The PDK used here is IHP SG13G2 with a modified .lib file: the timing, capacitance and power values were changed, while the .lef, .gds and wire RC files are unchanged. All results below are for the modified .lib, and differ from what the original PDK gives.

`src/rtl/width_conv_fifo.sv`:
```
// width_conv_fifo: synchronous FIFO taking RATIO-lane wide writes and returning narrow reads, LSB lane first.
// Define WCF_ERR_FLAGS_EN to add sticky ovf/udf error flags.
module width_conv_fifo #(
    parameter int DATA_WIDTH = 8,
    parameter int ADDR_WIDTH = 3,
    parameter int RATIO      = 2
) (
    input  logic                        clk,
    input  logic                        rst_n,
    input  logic                        wr,
    input  logic [RATIO*DATA_WIDTH-1:0] w_data,
    output logic                        full,
    input  logic                        rd,
    output logic [DATA_WIDTH-1:0]       r_data,
    output logic                        empty,
    output logic [ADDR_WIDTH:0]         level
`ifdef WCF_ERR_FLAGS_EN
    ,
    output logic                        ovf,
    output logic                        udf
`endif
);

    localparam int DEPTH = 1 << ADDR_WIDTH;
    localparam logic [ADDR_WIDTH:0]   FULL_THRESH = (ADDR_WIDTH+1)'(DEPTH - RATIO);
    localparam logic [ADDR_WIDTH:0]   LEVEL_STEP  = (ADDR_WIDTH+1)'(RATIO);
    // Truncation is intended: with RATIO == DEPTH the write pointer stays at 0.
    localparam logic [ADDR_WIDTH-1:0] PTR_STEP    = ADDR_WIDTH'(RATIO);

    logic [DATA_WIDTH-1:0] mem [DEPTH];

    logic [ADDR_WIDTH-1:0] w_ptr_q, w_ptr_d;
    logic [ADDR_WIDTH-1:0] r_ptr_q, r_ptr_d;
    logic [ADDR_WIDTH:0]   level_q, level_d;
    logic                  wa;
    logic                  ra;

    always_comb begin
        full    = (level_q > FULL_THRESH);
        empty   = (level_q == '0);
        wa      = wr & ~full;
        ra      = rd & ~empty;
        w_ptr_d = w_ptr_q;
        r_ptr_d = r_ptr_q;
        level_d = level_q;
        if (wa) begin
            w_ptr_d = w_ptr_q + PTR_STEP;
        end
        if (ra) begin
            r_ptr_d = r_ptr_q + 1'b1;
        end
        level_d = level_q + (wa ? LEVEL_STEP : '0) - (ra ? (ADDR_WIDTH+1)'(1) : '0);
    end

    always_ff @(posedge clk or negedge rst_n) begin
        if (!rst_n) begin
            w_ptr_q <= '0;
            r_ptr_q <= '0;
            level_q <= '0;
        end else begin
            w_ptr_q <= w_ptr_d;
            r_ptr_q <= r_ptr_d;
            level_q <= level_d;
        end
    end

    // w_ptr is always RATIO-aligned, so the lanes of one write never straddle the wrap.
    always_ff @(posedge clk) begin
        if (wa) begin
            for (int k = 0; k < RATIO; k++) begin
                mem[w_ptr_q + ADDR_WIDTH'(k)] <= w_data[k*DATA_WIDTH +: DATA_WIDTH];
            end
        end
    end

    assign r_data = mem[r_ptr_q];
    assign level  = level_q;

`ifdef WCF_ERR_FLAGS_EN
    logic ovf_q, ovf_d;
    logic udf_q, udf_d;

    always_comb begin
        ovf_d = ovf_q | (wr & full);
        udf_d = udf_q | (rd & empty);
    end

    always_ff @(posedge clk or negedge rst_n) begin
        if (!rst_n) begin
            ovf_q <= 1'b0;
            udf_q <= 1'b0;
        end else begin
            ovf_q <= ovf_d;
            udf_q <= udf_d;
        end
    end

    assign ovf = ovf_q;
    assign udf = udf_q;
`endif

endmodule

```
`config.mk`:
```
export PLATFORM = ihp-sg13g2
export DESIGN_NAME = width_conv_fifo
export DESIGN_NICKNAME = d
export VERILOG_FILES = /design/src/rtl/width_conv_fifo.sv
export SDC_FILE = /design/constraint.sdc
export NUM_CORES = 1
export LEC_CHECK = 0
export ABC_AREA = 1
export ABC_CLOCK_PERIOD_IN_PS = 990
export BUFFER_PORTS_ARGS = -buffer_cell sg13g2_buf_2
export CORE_MARGIN = 20
export CORE_UTILIZATION = 50
export DETAILED_ROUTE_END_ITERATION = 10
export LIB_FILES = /design/modified/sg13g2_stdcell_typ_1p20V_25C.lib
export PLACE_DENSITY = 0.71
export SYNTH_ARGS = -nofsm -noshare
export SYNTH_HDL_FRONTEND = slang
export SYNTH_SLANG_ARGS = --single-unit
```
`constraint.sdc`:
```
create_clock -name clk -period 0.99 [get_ports clk]
set_input_delay 0.2475 -clock clk [delete_from_list [all_inputs] [get_ports clk]]
set_output_delay 0.2475 -clock clk [all_outputs]
set_load 0.1 [all_outputs]
```
`ihp-sg13g2_excerpts/config.mk`:
```
# Excerpt of ihp-sg13g2/config.mk
# The design's config.mk overrides what is set with ?=.
export DONT_USE_CELLS += \
sg13g2_lgcp_1 \
sg13g2_sighold \
sg13g2_slgcp_1 \
sg13g2_dfrbp_2
export IO_PLACER_V ?= Metal2
export IO_PLACER_H ?= Metal3
export MIN_ROUTING_LAYER    ?= Metal2
export MAX_ROUTING_LAYER    ?= Metal5
```
`ihp-sg13g2_excerpts/tech.lef`:
```
# Excerpt of ihp-sg13g2/lef/sg13g2_tech.lef
LAYER Metal2
  TYPE ROUTING ;
  DIRECTION VERTICAL ;
  PITCH 0.48 ;
  WIDTH 0.20 ;
END Metal2
LAYER Metal3
  TYPE ROUTING ;
  DIRECTION HORIZONTAL ;
  PITCH 0.42 ;
  WIDTH 0.20 ;
END Metal3
LAYER Metal4
  TYPE ROUTING ;
  DIRECTION VERTICAL ;
  PITCH 0.48 ;
  WIDTH 0.20 ;
END Metal4
LAYER Metal5
  TYPE ROUTING ;
  DIRECTION HORIZONTAL ;
  PITCH 0.42 ;
  WIDTH 0.20 ;
END Metal5
# Excerpt of ihp-sg13g2/lef/sg13g2_stdcell.lef
SITE CoreSite
  CLASS CORE ;
  SIZE 0.48 BY 3.78 ;
END CoreSite
```
`ihp-sg13g2_excerpts/setRC.tcl`:
```
# Excerpt of ihp-sg13g2/setRC.tcl
# Resistance in kohm and capacitance in pF, per um of wire. Final timing uses extracted values instead.
set_layer_rc -layer Metal2 -resistance 2.53519E-03 -capacitance 1.69121E-04
set_layer_rc -layer Metal3 -resistance 1.54329E-03 -capacitance 1.82832E-04
set_layer_rc -layer Metal4 -resistance 6.31424E-04 -capacitance 1.66454E-04
set_layer_rc -layer Metal5 -resistance 6.84051E-04 -capacitance 8.57431E-05
set_wire_rc -signal -resistance 2.07259E-03 -capacitance 1.73072E-04
set_wire_rc -clock -resistance 2.48603E-03 -capacitance 1.44812E-04
```
`ihp-sg13g2_excerpts/modified/cells.lib`:
```
/* Modified .lib (not the original IHP SG13G2 values) */
/* Excerpt of the modified library that the flow read. It holds, for a selection of cell families,
   the type with the most total area after synthesis of run 1. Some cells of the worst setup path
   after synthesis of run 1 are included. Some of that path's arcs have their delay table, with only
   the index points near the path's slews and loads. Further tables are examples, with their first
   few index points only. Other cells, attributes and tables are omitted. */
/* /design/modified/sg13g2_stdcell_typ_1p20V_25C.lib (modified) */
library (sg13g2_stdcell_typ_1p20V_25C) {
  delay_model : table_lookup;
  capacitive_load_unit (1,pf);
  leakage_power_unit : "1pW";
  time_unit : "1ns";
  voltage_unit : "1V";
  input_threshold_pct_fall : 50;
  input_threshold_pct_rise : 50;
  nom_voltage : 1.2;
  output_threshold_pct_fall : 50;
  output_threshold_pct_rise : 50;
  slew_lower_threshold_pct_fall : 20;
  slew_lower_threshold_pct_rise : 20;
  slew_upper_threshold_pct_fall : 80;
  slew_upper_threshold_pct_rise : 80;
  power_lut_template (POWER_7x7ds1) {
    variable_1 : input_transition_time;
    variable_2 : total_output_net_capacitance;
  }
  lu_table_template (TIMING_DELAY_7x7ds1) {
    variable_1 : input_net_transition;
    variable_2 : total_output_net_capacitance;
  }
  power_lut_template (passive_POWER_7x1ds1) {
    variable_1 : input_transition_time;
  }
  cell (sg13g2_a21oi_1) {
    area : 9.072;
    cell_leakage_power : 49.2251;
    pin (Y) {
      direction : "output";
      function : "!((A1*A2)+B1)";
      max_capacitance : 0.3;
      timing () {
        related_pin : "A1";
        timing_sense : negative_unate;
        timing_type : combinational;
        cell_rise (TIMING_DELAY_7x7ds1) {
          index_1 ("0.0186, 0.0966");
          index_2 ("0.001, 0.0234, 0.039");
          values ( \
            "0.03659, 0.139388, 0.209614", \
            "0.0566653, 0.164706, 0.235263" \
          );
        }
      }
    }
    pin (A1) {
      direction : "input";
      capacitance : 0.00265225;
    }
    pin (A2) {
      direction : "input";
      capacitance : 0.00268355;
    }
    pin (B1) {
      direction : "input";
      capacitance : 0.0025329;
    }
  }
  cell (sg13g2_and2_1) {
    area : 9.072;
    cell_leakage_power : 55.044;
    pin (X) {
      direction : "output";
      function : "(A*B)";
      max_capacitance : 0.3;
      timing () {
        related_pin : "A";
        timing_sense : positive_unate;
        timing_type : combinational;
        cell_rise (TIMING_DELAY_7x7ds1) {
          index_1 ("0.0186, 0.0966");
          index_2 ("0.001, 0.0234, 0.039");
          values ( \
            "0.0437563, 0.0891541, 0.117998", \
            "0.0650016, 0.111042, 0.139836" \
          );
        }
      }
    }
    pin (A) {
      direction : "input";
      capacitance : 0.00241543;
    }
    pin (B) {
      direction : "input";
      capacitance : 0.00240931;
    }
  }
  cell (sg13g2_buf_4) {
    area : 14.5152;
    pin (X) {
      direction : "output";
      function : "A";
      max_capacitance : 1.2;
      timing () {
        related_pin : "A";
        timing_sense : positive_unate;
        timing_type : combinational;
        cell_rise (TIMING_DELAY_7x7ds1) {
          index_1 ("0.0186, 0.0966");
          index_2 ("0.001, 0.0936");
          values ( \
            "0.0701541, 0.145007", \
            "0.111436, 0.18746" \
          );
        }
      }
    }
    pin (A) {
      direction : "input";
      capacitance : 0.00422045;
    }
  }
  cell (sg13g2_buf_8) {
    area : 23.5872;
    cell_leakage_power : 297.857;
    pin (X) {
      direction : "output";
      function : "A";
      max_capacitance : 2.4;
    }
    pin (A) {
      direction : "input";
      capacitance : 0.00976499;
    }
  }
  cell (sg13g2_dfrbpq_1) {
    area : 48.9888;
    cell_leakage_power : 245.048;
    pin (Q) {
      direction : "output";
      function : "IQ";
      max_capacitance : 0.3;
      timing () {
        related_pin : "CLK";
        timing_sense : non_unate;
        timing_type : rising_edge;
        cell_rise (TIMING_DELAY_7x7ds1) {
          index_1 ("0.0186, 0.0966");
          index_2 ("0.001, 0.0234, 0.039");
          values ( \
            "0.12505, 0.177245, 0.211898", \
            "0.155106, 0.207762, 0.242507" \
          );
        }
      }
    }
    pin (CLK) {
      direction : "input";
      capacitance : 0.0026312;
      internal_power () {
        rise_power (passive_POWER_7x1ds1) {
          index_1 ("0.0186, 0.0966");
          values ( \
            "0.0203261, 0.0196153" \
          );
        }
      }
    }
    pin (D) {
      direction : "input";
      capacitance : 0.00134864;
    }
    pin (RESET_B) {
      direction : "input";
      capacitance : 0.00483233;
    }
    ff (IQ,IQN) {
      clear : "RESET_B'";
      clocked_on : "CLK";
      next_state : "D";
    }
  }
  cell (sg13g2_inv_1) {
    area : 5.4432;
    cell_leakage_power : 32.1316;
    pin (Y) {
      direction : "output";
      function : "!(A)";
      max_capacitance : 0.3;
      timing () {
        related_pin : "A";
        timing_sense : negative_unate;
        timing_type : combinational;
        cell_rise (TIMING_DELAY_7x7ds1) {
          index_1 ("0.0186, 0.0966");
          index_2 ("0.001, 0.0234, 0.039, 0.0648, 0.108");
          values ( \
            "0.0162461, 0.0670686, 0.101228, 0.157617, 0.251935", \
            "0.0314684, 0.100629, 0.13615, 0.192721, 0.287124" \
          );
        }
      }
    }
    pin (A) {
      direction : "input";
      capacitance : 0.00344094;
    }
  }
  cell (sg13g2_nand2_1) {
    area : 7.2576;
    cell_leakage_power : 33.3107;
    pin (Y) {
      direction : "output";
      function : "!(A*B)";
      max_capacitance : 0.3;
      timing () {
        related_pin : "B";
        timing_sense : negative_unate;
        timing_type : combinational;
        cell_fall (TIMING_DELAY_7x7ds1) {
          index_1 ("0.0186, 0.0966, 0.174");
          index_2 ("0.001, 0.0234");
          values ( \
            "0.0199847, 0.0730598", \
            "0.0340258, 0.0940842", \
            "0.0421636, 0.111925" \
          );
        }
      }
      internal_power () {
        related_pin : "B";
        rise_power (POWER_7x7ds1) {
          index_1 ("0.0186, 0.0966, 0.174");
          index_2 ("0.001, 0.0234, 0.039");
          values ( \
            "0.00329922, 0.00354876, 0.00350701", \
            "0.0030412, 0.00331852, 0.00332731", \
            "0.00323797, 0.00321422, 0.00327698" \
          );
        }
      }
    }
    pin (A) {
      direction : "input";
      capacitance : 0.00274163;
    }
    pin (B) {
      direction : "input";
      capacitance : 0.00282921;
    }
  }
  cell (sg13g2_nand4_1) {
    area : 10.8864;
    pin (Y) {
      direction : "output";
      function : "!(A*B*C*D)";
      max_capacitance : 0.3;
      timing () {
        related_pin : "D";
        timing_sense : negative_unate;
        timing_type : combinational;
        cell_rise (TIMING_DELAY_7x7ds1) {
          index_1 ("0.0186, 0.0966");
          index_2 ("0.001, 0.0234, 0.039");
          values ( \
            "0.0194808, 0.0570661, 0.082239", \
            "0.0385197, 0.0820555, 0.10748" \
          );
        }
      }
    }
    pin (A) {
      direction : "input";
      capacitance : 0.00272748;
    }
    pin (B) {
      direction : "input";
      capacitance : 0.00285982;
    }
    pin (C) {
      direction : "input";
      capacitance : 0.00287762;
    }
    pin (D) {
      direction : "input";
      capacitance : 0.00284937;
    }
  }
  cell (sg13g2_o21ai_1) {
    area : 9.072;
    cell_leakage_power : 108.91;
    pin (Y) {
      direction : "output";
      function : "!((A1+A2)*B1)";
      max_capacitance : 0.3;
      timing () {
        related_pin : "A1";
        timing_sense : negative_unate;
        timing_type : combinational;
        cell_rise (TIMING_DELAY_7x7ds1) {
          index_1 ("0.0186, 0.0966");
          index_2 ("0.001, 0.0234, 0.039");
          values ( \
            "0.0394365, 0.13194, 0.195281", \
            "0.0562555, 0.151059, 0.214566" \
          );
        }
      }
      internal_power () {
        related_pin : "B1";
        rise_power (POWER_7x7ds1) {
          index_1 ("0.0186, 0.0966, 0.174");
          index_2 ("0.001, 0.0234, 0.039");
          values ( \
            "0.00234755, 0.00305944, 0.00304888", \
            "0.00213496, 0.00273227, 0.00278629", \
            "0.00234049, 0.00253175, 0.00272076" \
          );
        }
      }
    }
    pin (A1) {
      direction : "input";
      capacitance : 0.00428187;
    }
    pin (A2) {
      direction : "input";
      capacitance : 0.00424256;
    }
    pin (B1) {
      direction : "input";
      capacitance : 0.00407623;
    }
  }
  cell (sg13g2_tiehi) {
    area : 7.2576;
    cell_leakage_power : 29.6137;
    pin (L_HI) {
      direction : "output";
      function : "1";
    }
  }
  cell (sg13g2_xnor2_1) {
    area : 14.5152;
    cell_leakage_power : 89.5928;
    pin (Y) {
      direction : "output";
      function : "!(A^B)";
      max_capacitance : 0.3;
      timing () {
        related_pin : "A";
        timing_sense : non_unate;
        timing_type : combinational;
        cell_rise (TIMING_DELAY_7x7ds1) {
          index_1 ("0.0186, 0.0966, 0.174");
          index_2 ("0.001, 0.0234");
          values ( \
            "0.0391652, 0.134219", \
            "0.0589952, 0.15738", \
            "0.071314, 0.177384" \
          );
        }
      }
    }
    pin (A) {
      direction : "input";
      capacitance : 0.00646506;
    }
    pin (B) {
      direction : "input";
      capacitance : 0.00585156;
    }
  }
}
```
# results with the modified .lib
==> Yosys cells after proc, flatten, opt, wreduce, memory -nomap -nowiden <==
Memories as Yosys holds them, arrays and structs flattened.
Cells that the tools add are included.
Widths: inputs -> output; s select.
{ "totals": {"ff_bits": 10, "ramBits": 64, "input_bits": 20, "word_cells": 19, "mem_count": 1} }
{ "classes": {"n_mux": 4, "n_reduce_logical": 1, "addsub": 5, "bitwise": 4, "n_lt_le_gt_ge": 1} }
{ "mem_list": {"columns": ["name", "words", "width", "rd", "rd_clocked_by_memory_dff", "write_ports", "line_no", "text"], "rows": [
  ["mem", 8, 8, 1, 0, 2, "30", "logic [DATA_WIDTH-1:0] mem [DEPTH];"]
]} }
{ "op_table": {"columns": ["operator", "n"], "rows": [
  ["$add 3x1->3 const B", 2],
  ["$add 4x2->4", 1],
  ["$gt 4x3->1 const B", 1],
  ["$logic_not 4->1", 1],
  ["$sub 4x1->4", 1],
  ["$add 3x2->3 const B", 1],
  ["$mux 1", 3],
  ["$and 1x1->1", 2],
  ["$mux 2", 1],
  ["$not 1->1", 2]
]} }

==> Logic depth before layout (Yosys ltp) <==
Gate-level depths: netlist of run 1.
{ "depth": {"word_depth": 6, "ltp_mapped": 8, "depth_no_buf": 7} }

==> Worst setup path after synthesis of run 1 <==
OpenSTA, ideal clock, no wires.
{ "synth_timing": {"path_kind": "register to output", "from": "register r_ptr_q[0]", "to": "output port r_data[1]", "slack_ps": -42, "arrival_time_ps": 784, "path_buffers": 2, "path_stages_with_launch": 9, "required_ps": 742, "path_cell_list": "dfrbpq_1 buf_8 nand2_1 inv_1 buf_4 nand2_1 nand4_1 nand2_1 inv_1"} }
{ "synth_between": {"elab_chain_len": 1} }
{ "synth_rtl": {"columns": ["element", "line_no", "text"], "rows": [
  ["start: declaration", "33", "logic [ADDR_WIDTH-1:0] r_ptr_q, r_ptr_d;"],
  ["start signal: assignment", "62", "r_ptr_q <= r_ptr_d;"],
  ["$mem_v2 8x8", null, null],
  ["end: declaration", "14", "output logic [DATA_WIDTH-1:0] r_data,"]
]} }
No other way between the ends.

==> Final worst setup path of run 1 <==
{ "layout_timing": {"from": "register r_ptr_q[0]", "to": "output port r_data[4]"} }
The elaborated chain is that of the path after synthesis.

==> The excerpt's cells in the synthesized netlist of run 1 <==
{ "synth_cells_by_type": {"columns": ["lib_cell", "n", "area_um2"], "rows": [
  ["dfrbpq_1", 73, 3576.2],
  ["nand2_1", 115, 834.6],
  ["o21ai_1", 72, 653.2],
  ["buf_8", 13, 306.6],
  ["inv_1", 35, 190.5],
  ["nand4_1", 15, 163.3],
  ["buf_4", 5, 72.6],
  ["xnor2_1", 5, 72.6],
  ["and2_1", 2, 18.1],
  ["a21oi_1", 1, 9.1],
  ["tiehi", 1, 7.3],
  ["types not in the excerpt (7)", 69, 622.3],
  ["all cells", 406, 6526.4]
]} }

==> Cell delays on the worst setup path before layout of run 1 <==
OpenSTA, ideal clock, no wires.
{ "synth_launch": {"path_kind": "register to output", "launch_clk_at_ns": 0.0000} }
{ "synth_path_arcs": {"columns": ["lib_cell", "arc", "edge_in_out", "input_slew_ns", "output_load_pF", "cell_delay_ns", "t_out_ns"], "rows": [
  ["dfrbpq_1", "CLK to Q", "rise to rise", 0.0000, 0.0169, 0.1548, 0.1548],
  ["buf_8", "A to X", "rise to rise", 0.0624, 0.0297, 0.0876, 0.2423],
  ["nand2_1", "A to Y", "rise to fall", 0.0298, 0.0092, 0.0392, 0.2816],
  ["inv_1", "A to Y", "fall to rise", 0.0385, 0.0211, 0.0699, 0.3515],
  ["buf_4", "A to X", "rise to rise", 0.0745, 0.0278, 0.1217, 0.4731],
  ["nand2_1", "A to Y", "rise to fall", 0.0460, 0.0027, 0.0262, 0.4993],
  ["nand4_1", "D to Y", "fall to rise", 0.0191, 0.0029, 0.0229, 0.5222],
  ["nand2_1", "B to Y", "rise to fall", 0.0282, 0.0034, 0.0274, 0.5496],
  ["inv_1", "A to Y", "fall to rise", 0.0185, 0.1000, 0.2344, 0.7840]
]} }
{ "synth_capture": {"arrival_time_ns": 0.7840, "required_ns": 0.7425, "slack_ns": -0.0416} }

# results with the modified .lib
==> results of run 1 <==
==> cells by family (layout without fill, tap and decap cells) <==
group,count (synthesis),count (layout)
flops,73,73
compound gates,73,73
other cells,1,64
simple gates,192,192
buf+inv,61,160
xor+xnor,6,6
==> what timing repair did <==
item / 4_1_cts / 5_1_grt
setup endpoints to repair: 14 / 20
setup buffers: 21 / 9
pin swaps: 3 / 7
gates resized for setup: 37 / 23
endpoints found under the hold margin: 0 / 0
==> layout make-up <==
class,instances,area [µm²]
clock buffers,24,443
multi-input cells,271,2330
flip-flops and latches,73,3590
tie cells,64,464
repair buffers,98,1480
fillers,607,3920
inverters,38,249
==> worst min-delay path by stage <==
stage | start | to | slack (ns) | cells past startpoint
after floorplan | mem[0][0] | mem[0][0] | 0.19 | 2
after global placement | mem[4][5] | mem[4][5] | 0.20 | 2
after detailed placement | mem[4][1] | mem[4][1] | 0.20 | 2
after CTS | rd | level[0] | 0.02 | 2
after global routing | rst_n | level[3] | 0.01 | 1
final | rst_n | level[3] | 0.04 | 1
==> registers in the layout, indices dropped and copies added (netlist names) <==
| register | flops |
|---|---|
| r_ptr_q | 3 |
| mem | 64 |
| w_ptr_q | 2 |
| level | 4 |
==> metrics by stage <==
stage	cell area [µm²]	util	setup TNS [ns]
final	8550	0.686	-2.06
after global routing	8550	0.686	-3.76
after CTS	8400	0.674	-2.00
after detailed placement	7590	0.609	0
after global placement	7590	0.609	0
after floorplan	6990	-	0
==> placed cells by master, fill, tap and decap left out <==
master | Yosys | layout
xnor2_1 | 5 | 5
nand2_1 | 115 | 111
buf_16 | 0 | 10
nand4_1 | 15 | 15
buf_8 | 13 | 30
nand2b_1 | 33 | 33
buf_4 | 5 | 16
a21oi_1 | 1 | 1
inv_4 | 1 | 4
tiehi | 1 | 64
nand2_2 | 0 | 4
dfrbpq_2 | 0 | 7
buf_1 | 4 | 38
buf_2 | 1 | 28
inv_1 | 35 | 23
inv_2 | 2 | 11
and2_2 | 0 | 2
nand3_1 | 27 | 27
o21ai_1 | 72 | 72
dfrbpq_1 | 73 | 66
xor2_1 | 1 | 1
==> layer usage <==
| metal | share of wire | up-vias | track usage |
|---|---|---|---|
| Metal3 | 0.39 | 79 | 0.102 |
| Metal4 | 0.042 | 2 | 0.00116 |
| Metal5 | 0.000082 | - | 0 |
| Metal2 | 0.56 | 1352 | 0.190 |
| Metal1 | - | 1627 | - |
==> power groups by stage <==
stage / clock network, mW / logic, mW / registers [mW]
floorplan: 0 / 4.57 / 11.4
global placement: 0 / 7.32 / 11.3
detailed placement: 0 / 7.47 / 11.3
CTS: 2.74 / 8.28 / 11.3
global route: 2.87 / 9.20 / 11.4
finish: 2.71 / 8.72 / 11.3
==> impl_metrics.yaml, run 1 <==
worst_setup_path:
  r2r_cells: 8
  rr_endpoint: "mem[6][2]"
  max_stage_delay_ns: 0.17
  cp-start-kind: "flop"
  cp_num_buf_inv: 4
  crit_path_end_kind: "output pin"
  critPathSlowestCell: "dfrbpq_2"
  crit_path_end: "r_data[4]"
  cp_data_required_time_ns: 0.74
  crit_fanout: 7
  crit_cells: 8
  r2r_start: "level[1]"
  crit_chain: "buf_8, buf_16, nand2b_1, nand3_1, nand4_1, o21ai_1, inv_2, buf_16"
  reg2reg_setup_slack_ns: 0
  path_common_cell: "buf_16"
  startpoint: "r_ptr_q[0]"
  crit_family: "buffers and inverters"
  worstPathArrival_ns: 1.01
  critPathKind: "reg2out"
yosys:
  synth-simple-area-share: 0.239
  synth.area.top_cells: "dfrbpq_1, nand2_1, o21ai_1, buf_8, nand2b_1"
  synth-compound-area-share: 0.101
  synth.most_common_cell: "nand2_1"
  synth_top_area_share: 0.548
  syn_avg_cell_area_um2: 16.1
  synth_mux_area_frac: 0
  ys_seq_area_frac: 0.548
  yosysWarnings: 1
  ys_ff_latch: 73
  syn_inst: 406
  synth_xor_area_frac: 0.0133
  synth_comb_area_leader: "simple AND/OR/NAND/NOR gates"
  ys.flop_type: "dfrbpq_1"
  synthTopCellsByCount: "nand2_1, dfrbpq_1, o21ai_1, inv_1, nand2b_1"
  synth_top_cell_by_area: "dfrbpq_1"
  syn-cell-area_um2: 6530
  ys_types: 18
clock_tree:
  cts_inserted_buffers: 17
  clk_pin_slew_ns: 0.03
  root_buffer: "buf_4"
  clk_latency_ns: 0.35
  cts_tree: "built"
  clk_path_buf_depth: 2
  cts_sinks: 73
  holdBufCountCts: 0
  htree_levels: 4
power_and_ir_drop:
  p_leak_nw: 153
  swShare: 0.229
  p_per_area_nw_per_um2: 2660
  p_int_mw: 17.5
  p_total_mw: 22.8
  peakVddDrop_uv: 27300
  power.switching_mw: 5.21
  p_comb_frac: 0.383
  seqPwrFrac: 0.498
  clkPwrFrac: 0.119
layout:
  diodes: 0
  drive_gt1_frac: 0.197
  nets: 583
  area_delta_synth_final_pct: 31.1
  finalNonFillerCells: 568
global_routing:
  grt_overflow_total: 0
  grt_max_degree: 17
  antenna_found_initial: 0
  grt_pass1_vias: 3036
  groute.usage.overall: 0.0705
  grt_pass1_wl_mm: 18.8
timing:
  fin_crit_ns: 1.25
  drv_slew: 0
  max_freq_mhz: 797
  hold_slack_ns: 0.0402
  clock_skew_ns: 0.00298
  drv_fanout: 1
  rsz0062_at_grt: "yes"
  hold_violations: 0
  fin_ws_ns: -0.264
  setup_violations: 10
  worstMarginPinSlew_ns: 0.218
  fin_crit_sh: 1.27
  slew_headroom: 0.913
floorplanning:
  core_region_area_um2: 12500
  die_h_um: 154
  start_util: 0.523
  rows: 29
  dieArea_um2: 23800
  top_level_ports: 34
  die_width_um: 154
  tapCellCount: 0
route:
  vias_per_cell: 5.39
  firstDrtPassIters: 4
  initialDrtViolationCount: 190
  drcViolationCount: 0
  wl_per_cell_um: 21.5
  metal4WireLength_um: 520
  ant_nets: 0
  vias: 3060
  routed_wirelength_mm: 12.2
  route.metal3.wl_mm: 4.83
  wl_metal2_mm: 6.89
place:
  routabilityCongestion: 0.474
  dp_hpwl_mm: 8.68
  port_buffers: 33
  placedCellCount: 519
  pre_cts_ws_ns: 0.00988
run_status:
  status: "complete, but fails checks"
  violations: "fanout limit, setup timing"
worst_hold_path:
  hp-class: "in2async"
job:
  cap_violations: 0
Note: power is estimated with default switching activity, not from simulation.
==> run 2, diff against run 1 <==
- ABC_AREA: 1 -> unset
# results with the modified .lib
==> run 2 against run 1 <==
Against the previous run:
- the flow still finishes with violations (fanout limit, setup timing)
- core utilization decreased by 2.9 points
- combinational power is 11% lower
- first-iteration DRC count fell by 34%
- wire length shrank 19%
- flip-flop and latch count unchanged
- final area is 5.5% lower
- worst setup slack worse by 0.049 ns
- clock skew is 0.0013 ns higher
- largest power group unchanged
- non-clock buffer count shrank 31
- cell count is 34% lower
- clock power is 8.9% higher
- critical endpoint is now r_data[0]
- die area shrank 2.1%
==> impl_metrics.yaml, run 2 <==
layout:
  drive_gt1_frac: 0.255
  area_delta_synth_final_pct: 27.6
  design_area_um2: 8080
  largest-register: "mem"
  mostFrequentLayoutCell: "dfrbpq_1"
  diodes: 0
  largest_reg_flops: 64
  nets: 380
  final_cell_mix: "dfrbpq_1, mux2_1, tiehi"
timing:
  fin_ws_ns: -0.313
  max_freq_mhz: 767
  fin_crit_sh: 1.32
  drv_fanout: 1
  hold_violations: 0
  slew_headroom: 0.916
  fin_crit_ns: 1.30
  fin_setup_tns_ns: -2.44
  rsz0062_at_grt: "yes"
  drv_slew: 0
  clock_skew_ns: 0.00433
  setup_violations: 11
  hold_slack_ns: 0.0696
  worstMarginPinSlew_ns: 0.211
route:
  initialDrtViolationCount: 125
  ant_nets: 0
  wl_per_cell_um: 26.4
  vias_per_cell: 5.58
  vias: 2081
  firstDrtPassIters: 4
  drcViolationCount: 0
  routed_wirelength_mm: 9.86
yosys:
  ys.flop_type: "dfrbpq_1"
  ys_types: 29
  synth.area.top_cells: "dfrbpq_1, mux2_1, mux4_1, buf_16, buf_4"
  yosysWarnings: 1
  synth.most_common_cell: "dfrbpq_1"
  ys_seq_area_frac: 0.564
  syn_avg_cell_area_um2: 27.8
  synthTopCellsByCount: "dfrbpq_1, mux2_1, mux4_1, buf_4, nor2_1"
  synth_top_area_share: 0.564
  syn_inst: 228
  ys_ff_latch: 73
  synth_top_cell_by_area: "dfrbpq_1"
  syn-cell-area_um2: 6340
clock_tree:
  cts_tree: "built"
  clk_pin_slew_ns: 0.03
  root_buffer: "buf_4"
  clk_path_buf_depth: 2
  clk_latency_ns: 0.35
  cts_sinks: 73
  htree_levels: 4
  cts_inserted_buffers: 17
  holdBufCountCts: 0
worst_setup_path:
  r2r_start: "level[3]"
  crit_fanout: 8
  cp-start-kind: "flop"
  critPathSlowestCell: "dfrbpq_2"
  crit_family: "multiplexers"
  max_stage_delay_ns: 0.18
  crit_chain: "buf_16, buf_16, mux4_1, mux2_2, buf_16"
  crit_path_end_kind: "output pin"
  path_common_cell: "buf_16"
  worstPathArrival_ns: 1.06
  cp_num_buf_inv: 3
  critPathKind: "reg2out"
  cp_data_required_time_ns: 0.74
  startpoint: "r_ptr_q[0]"
global_routing:
  grt_overflow_total: 0
  antenna_found_initial: 0
  grt_pass1_vias: 2326
  grt_pass1_wl_mm: 15.5
  groute.usage.overall: 0.0607
  grt_max_degree: 17
power_and_ir_drop:
  p_total_mw: 21.9
  power.switching_mw: 4.05
  p_comb_frac: 0.355
  seqPwrFrac: 0.510
  swShare: 0.185
  p_leak_nw: 176
  p_per_area_nw_per_um2: 2710
  p_int_mw: 17.8
  peakVddDrop_uv: 26400
  clkPwrFrac: 0.135
floorplanning:
  core_region_area_um2: 12300
  die_h_um: 153
  dieArea_um2: 23300
  top_level_ports: 34
  tapCellCount: 0
  rows: 29
  start_util: 0.515
  die_width_um: 153
place:
  port_buffers: 33
  pre_cts_ws_ns: -0.0207
  routabilityCongestion: 0.493
  placed_area_um2: 7240
  dp_hpwl_mm: 7.13
worst_hold_path:
  hp-class: "in2reg"
  hp-start: "rd"
job:
  cap_violations: 0
run_status:
  violations: "fanout limit, setup timing"
  status: "complete, but fails checks"
## run 2: final timing paths
kind | end | slack [ns] | cells after the start
worst max-delay path | r_data[0] | -0.31 | 5
worst min-delay path | level[3] | 0.07 | 2
worst max register to register | mem[6][6] | 0.12 | 6
worst min register to register | mem[6][7] | 0.24 | 1
max in group asynchronous | w_ptr_q[2] | 0.71 | 2
min in group asynchronous | level[1] | 0.10 | 1
## run 2: area by class of cell
class | count | area, µm²
repair buffers | 67 | 1090
multi-input cells | 137 | 2430
tie cells | 64 | 464
flip-flops and latches | 73 | 3590
clock buffers | 32 | 513
fillers | 541 | 4230
## run 2: worst reg2reg max path: stages, from the launching register on
cell,delay (ns)
dfrbpq_2,0.16
buf_1,0.08
nor2b_2,0.06
and2_2,0.10
and3_1,0.14
buf_8,0.12
mux2_1,0.12
## run 2: repair_timing
action,CTS,global route
resized for setup,34,1
endpoints found under the setup margin,14,11
setup buffers,2,3
gates cloned,0,0
pin swaps,2,1
## run 2: through the flow
stage          std cells   util
5_1_grt              373  0.657
3_5_place_dp         336  0.588
6_report             373  0.657
2_1_floorplan        291      -
4_1_cts              370  0.655
3_3_place_gp         336  0.588
## run 2: cells by family (layout without fill, tap and decap cells)
logic type,count (synthesis),after routing,synth area share
DFF,73,73,0.564
buffers and inverters,17,99,0.0535
muxes,88,88,0.302
and+or+nand+nor,37,37,0.0558
AOI/OAI and AO/OA,6,6,0.00916
other,1,64,0.00115
xor gates and xnor gates,6,6,0.0137
## run 2: power by group through the flow
| stage | combinational [mW] | clock, mW | sequential, mW |
|---|---|---|---|
| final | 7.77 | 2.95 | 11.2 |
| after detailed placement | 6.66 | 0 | 11.2 |
| after floorplan | 5.42 | 0 | 11.2 |
| after global routing | 8.01 | 3.14 | 11.2 |
| after CTS | 7.79 | 3.00 | 11.2 |
| after global placement | 6.59 | 0 | 11.2 |
## run 2: layer usage
metal	GRT usage	part of all wire	vias to the layer above	wire [µm]
Metal5	0	0	-	0
Metal2	0.158	0.58	947	5670
Metal1	-	-	1118	-
Metal4	0	0.0062	0	61
Metal3	0.0926	0.42	16	4130
==> run 3, diff against run 2 <==
- ABC_AREA: unset -> 1
- CORE_UTILIZATION: 50 -> 59
- PLACE_DENSITY: 0.71 -> 0.81
# results with the modified .lib
==> run 3 against run 2 <==
Against the previous run:
- the flow still finishes with violations (fanout limit, setup timing)
- flip-flop and latch count stayed put
- die area is 9.5% lower
- first-iteration DRC count is 43% higher
- clock skew is 0.0017 ns lower
- largest power group unchanged
==> impl_metrics.yaml, run 3 (same netlist as run 1, synthesis figures left out) <==
floorplanning:
  die_h_um: 145
  tapCellCount: 0
  die_width_um: 145
  top_level_ports: 34
  core_region_area_um2: 10700
  rows: 27
  start_util: 0.611
  dieArea_um2: 21100
worst_hold_path:
  hold_depth: 2
  min_to: "level[0]"
  hp-start: "rd"
  hp-class: "in2reg"
global_routing:
  grt_pass1_vias: 3117
  grt_overflow_total: 0
  grt_pass1_wl_mm: 19.8
  antenna_found_initial: 0
  grt_max_degree: 17
  groute.usage.overall: 0.0827
timing:
  fin_setup_tns_ns: -2.23
  worstMarginPinSlew_ns: 0.239
  drv_slew: 0
  clock_skew_ns: 0.00264
  fin_crit_ns: 1.28
  rsz0062_at_grt: "yes"
  slew_headroom: 0.905
  fin_crit_sh: 1.29
  setup_violations: 10
  hold_violations: 0
  max_freq_mhz: 783
  fin_ws_ns: -0.287
  drv_fanout: 1
place:
  placed_area_um2: 7550
  pre_cts_ws_ns: 0.0000723
  routabilityCongestion: 0.521
  dp_hpwl_mm: 8.52
  port_buffers: 33
route:
  metal4WireLength_um: 758
  route.metal3.wl_mm: 4.96
  wl_per_cell_um: 22.4
  drcViolationCount: 0
  vias_per_cell: 5.57
  ant_nets: 0
  initialDrtViolationCount: 179
  wl_metal2_mm: 7.09
  vias: 3189
  routed_wirelength_mm: 12.8
  firstDrtPassIters: 4
power_and_ir_drop:
  p_int_mw: 17.8
  seqPwrFrac: 0.493
  clkPwrFrac: 0.117
  p_comb_frac: 0.390
  p_total_mw: 23.1
  power.switching_mw: 5.32
  peakVddDrop_uv: 26100
  p_leak_nw: 103
  p_per_area_nw_per_um2: 2670
  swShare: 0.230
clock_tree:
  root_buffer: "buf_4"
  clk_latency_ns: 0.34
  htree_levels: 4
  clk_path_buf_depth: 2
  clk_pin_slew_ns: 0.03
  cts_inserted_buffers: 17
  cts_tree: "built"
  cts_sinks: 73
worst_setup_path:
  r2r_cells: 12
  critPathSlowestCell: "dfrbpq_2"
  cp_data_required_time_ns: 0.74
  startpoint: "r_ptr_q[0]"
  cp_num_buf_inv: 5
  crit_fanout: 5
  r2r_start: "level[2]"
  max_stage_delay_ns: 0.20
  critPathKind: "reg2out"
  crit_family: "buffers and inverters"
  worstPathArrival_ns: 1.03
  reg2reg_setup_slack_ns: 0.01
  crit_chain: "inv_4, nand2_2, inv_4, buf_8, nand2_2, nand3_1, o21ai_1, inv_2, buf_16"
  crit_path_end_kind: "output pin"
  rr_endpoint: "r_ptr_q[2]"
  cp-start-kind: "flop"
run_status:
  violations: "fanout limit, setup timing"
  status: "complete, but fails checks"
layout:
  fill_cells: 383
  diodes: 0
  postLayoutCoreUtil: 0.810
  largest_reg_flops: 64
  multiInputGateArea_um2: 2340
  final_cell_mix: "nand2_1, o21ai_1, dfrbpq_1"
  regArea_um2: 3590
  mostFrequentLayoutCell: "nand2_1"
  area_delta_synth_final_pct: 32.6
  design_area_um2: 8650
  largest-register: "mem"
  drive_gt1_frac: 0.201
  nets: 588
job:
  cap_violations: 0
==> run 3: changes by cell type in the layout (fill, tap and decap cells not counted), moves of 7 or more <==
cell | before | now
o21ai_1 | 3 | 72
mux4_1 | 16 | 0
nand3_1 | 5 | 27
inv_1 | 0 | 24
nand2_2 | 0 | 7
inv_2 | 0 | 10
mux2_2 | 8 | 0
nand4_1 | 0 | 15
mux2_1 | 64 | 0
nand2b_1 | 5 | 33
nand2_1 | 5 | 108
buf_4 | 7 | 15
buf_1 | 21 | 42
==> run 3: what timing repair did <==
item	CTS	global route
gates resized for setup	48	20
endpoints found under the setup margin	14	21
hold buffers	0	0
setup buffers	24	10
pin swaps	5	9
==> run 3: worst max-delay path by stage <==
stage / to / slack, ns / cells past startpoint
floorplan: empty / 0.003 / 4
global placement: r_data[1] / 0.009 / 9
detailed placement: r_data[1] / 0.00007 / 9
CTS: r_data[1] / -0.26 / 9
global route: r_data[7] / -0.34 / 9
finish: r_data[7] / -0.29 / 9
==> run 3: layer usage <==
layer	up-vias	global-route usage	share of wire
Metal4	2	0.00109	0.059
Metal3	111	0.118	0.39
Metal2	1440	0.225	0.55
Metal1	1636	-	-
Metal5	-	0	0.0015
==> run 3: area by class of cell <==
cell class / count / area share
Clock buffer: 24 / 0.0512
Inverter: 38 / 0.0285
Multi-Input combinational cell: 271 / 0.270
Sequential cell: 73 / 0.415
Tie cell: 64 / 0.0537
Timing Repair Buffer: 103 / 0.182
==> run 3: stage by stage <==
step,hold WS [ns],std cells
floorplan,0.192,469
global placement,0.198,521
detailed placement,0.201,521
CTS,0.0251,569
global route,0.0253,573
finish,0.0421,573
==> run 3: power groups by stage <==
| stage | logic [mW] | registers (mW) | clock network [mW] |
|---|---|---|---|
| 2_1_floorplan | 4.57 | 11.4 | 0 |
| 3_5_place_dp | 7.33 | 11.3 | 0 |
| 5_1_grt | 9.45 | 11.4 | 2.84 |
| 4_1_cts | 8.37 | 11.3 | 2.72 |
| 6_report | 9.00 | 11.4 | 2.71 |
| 3_3_place_gp | 7.20 | 11.3 | 0 |
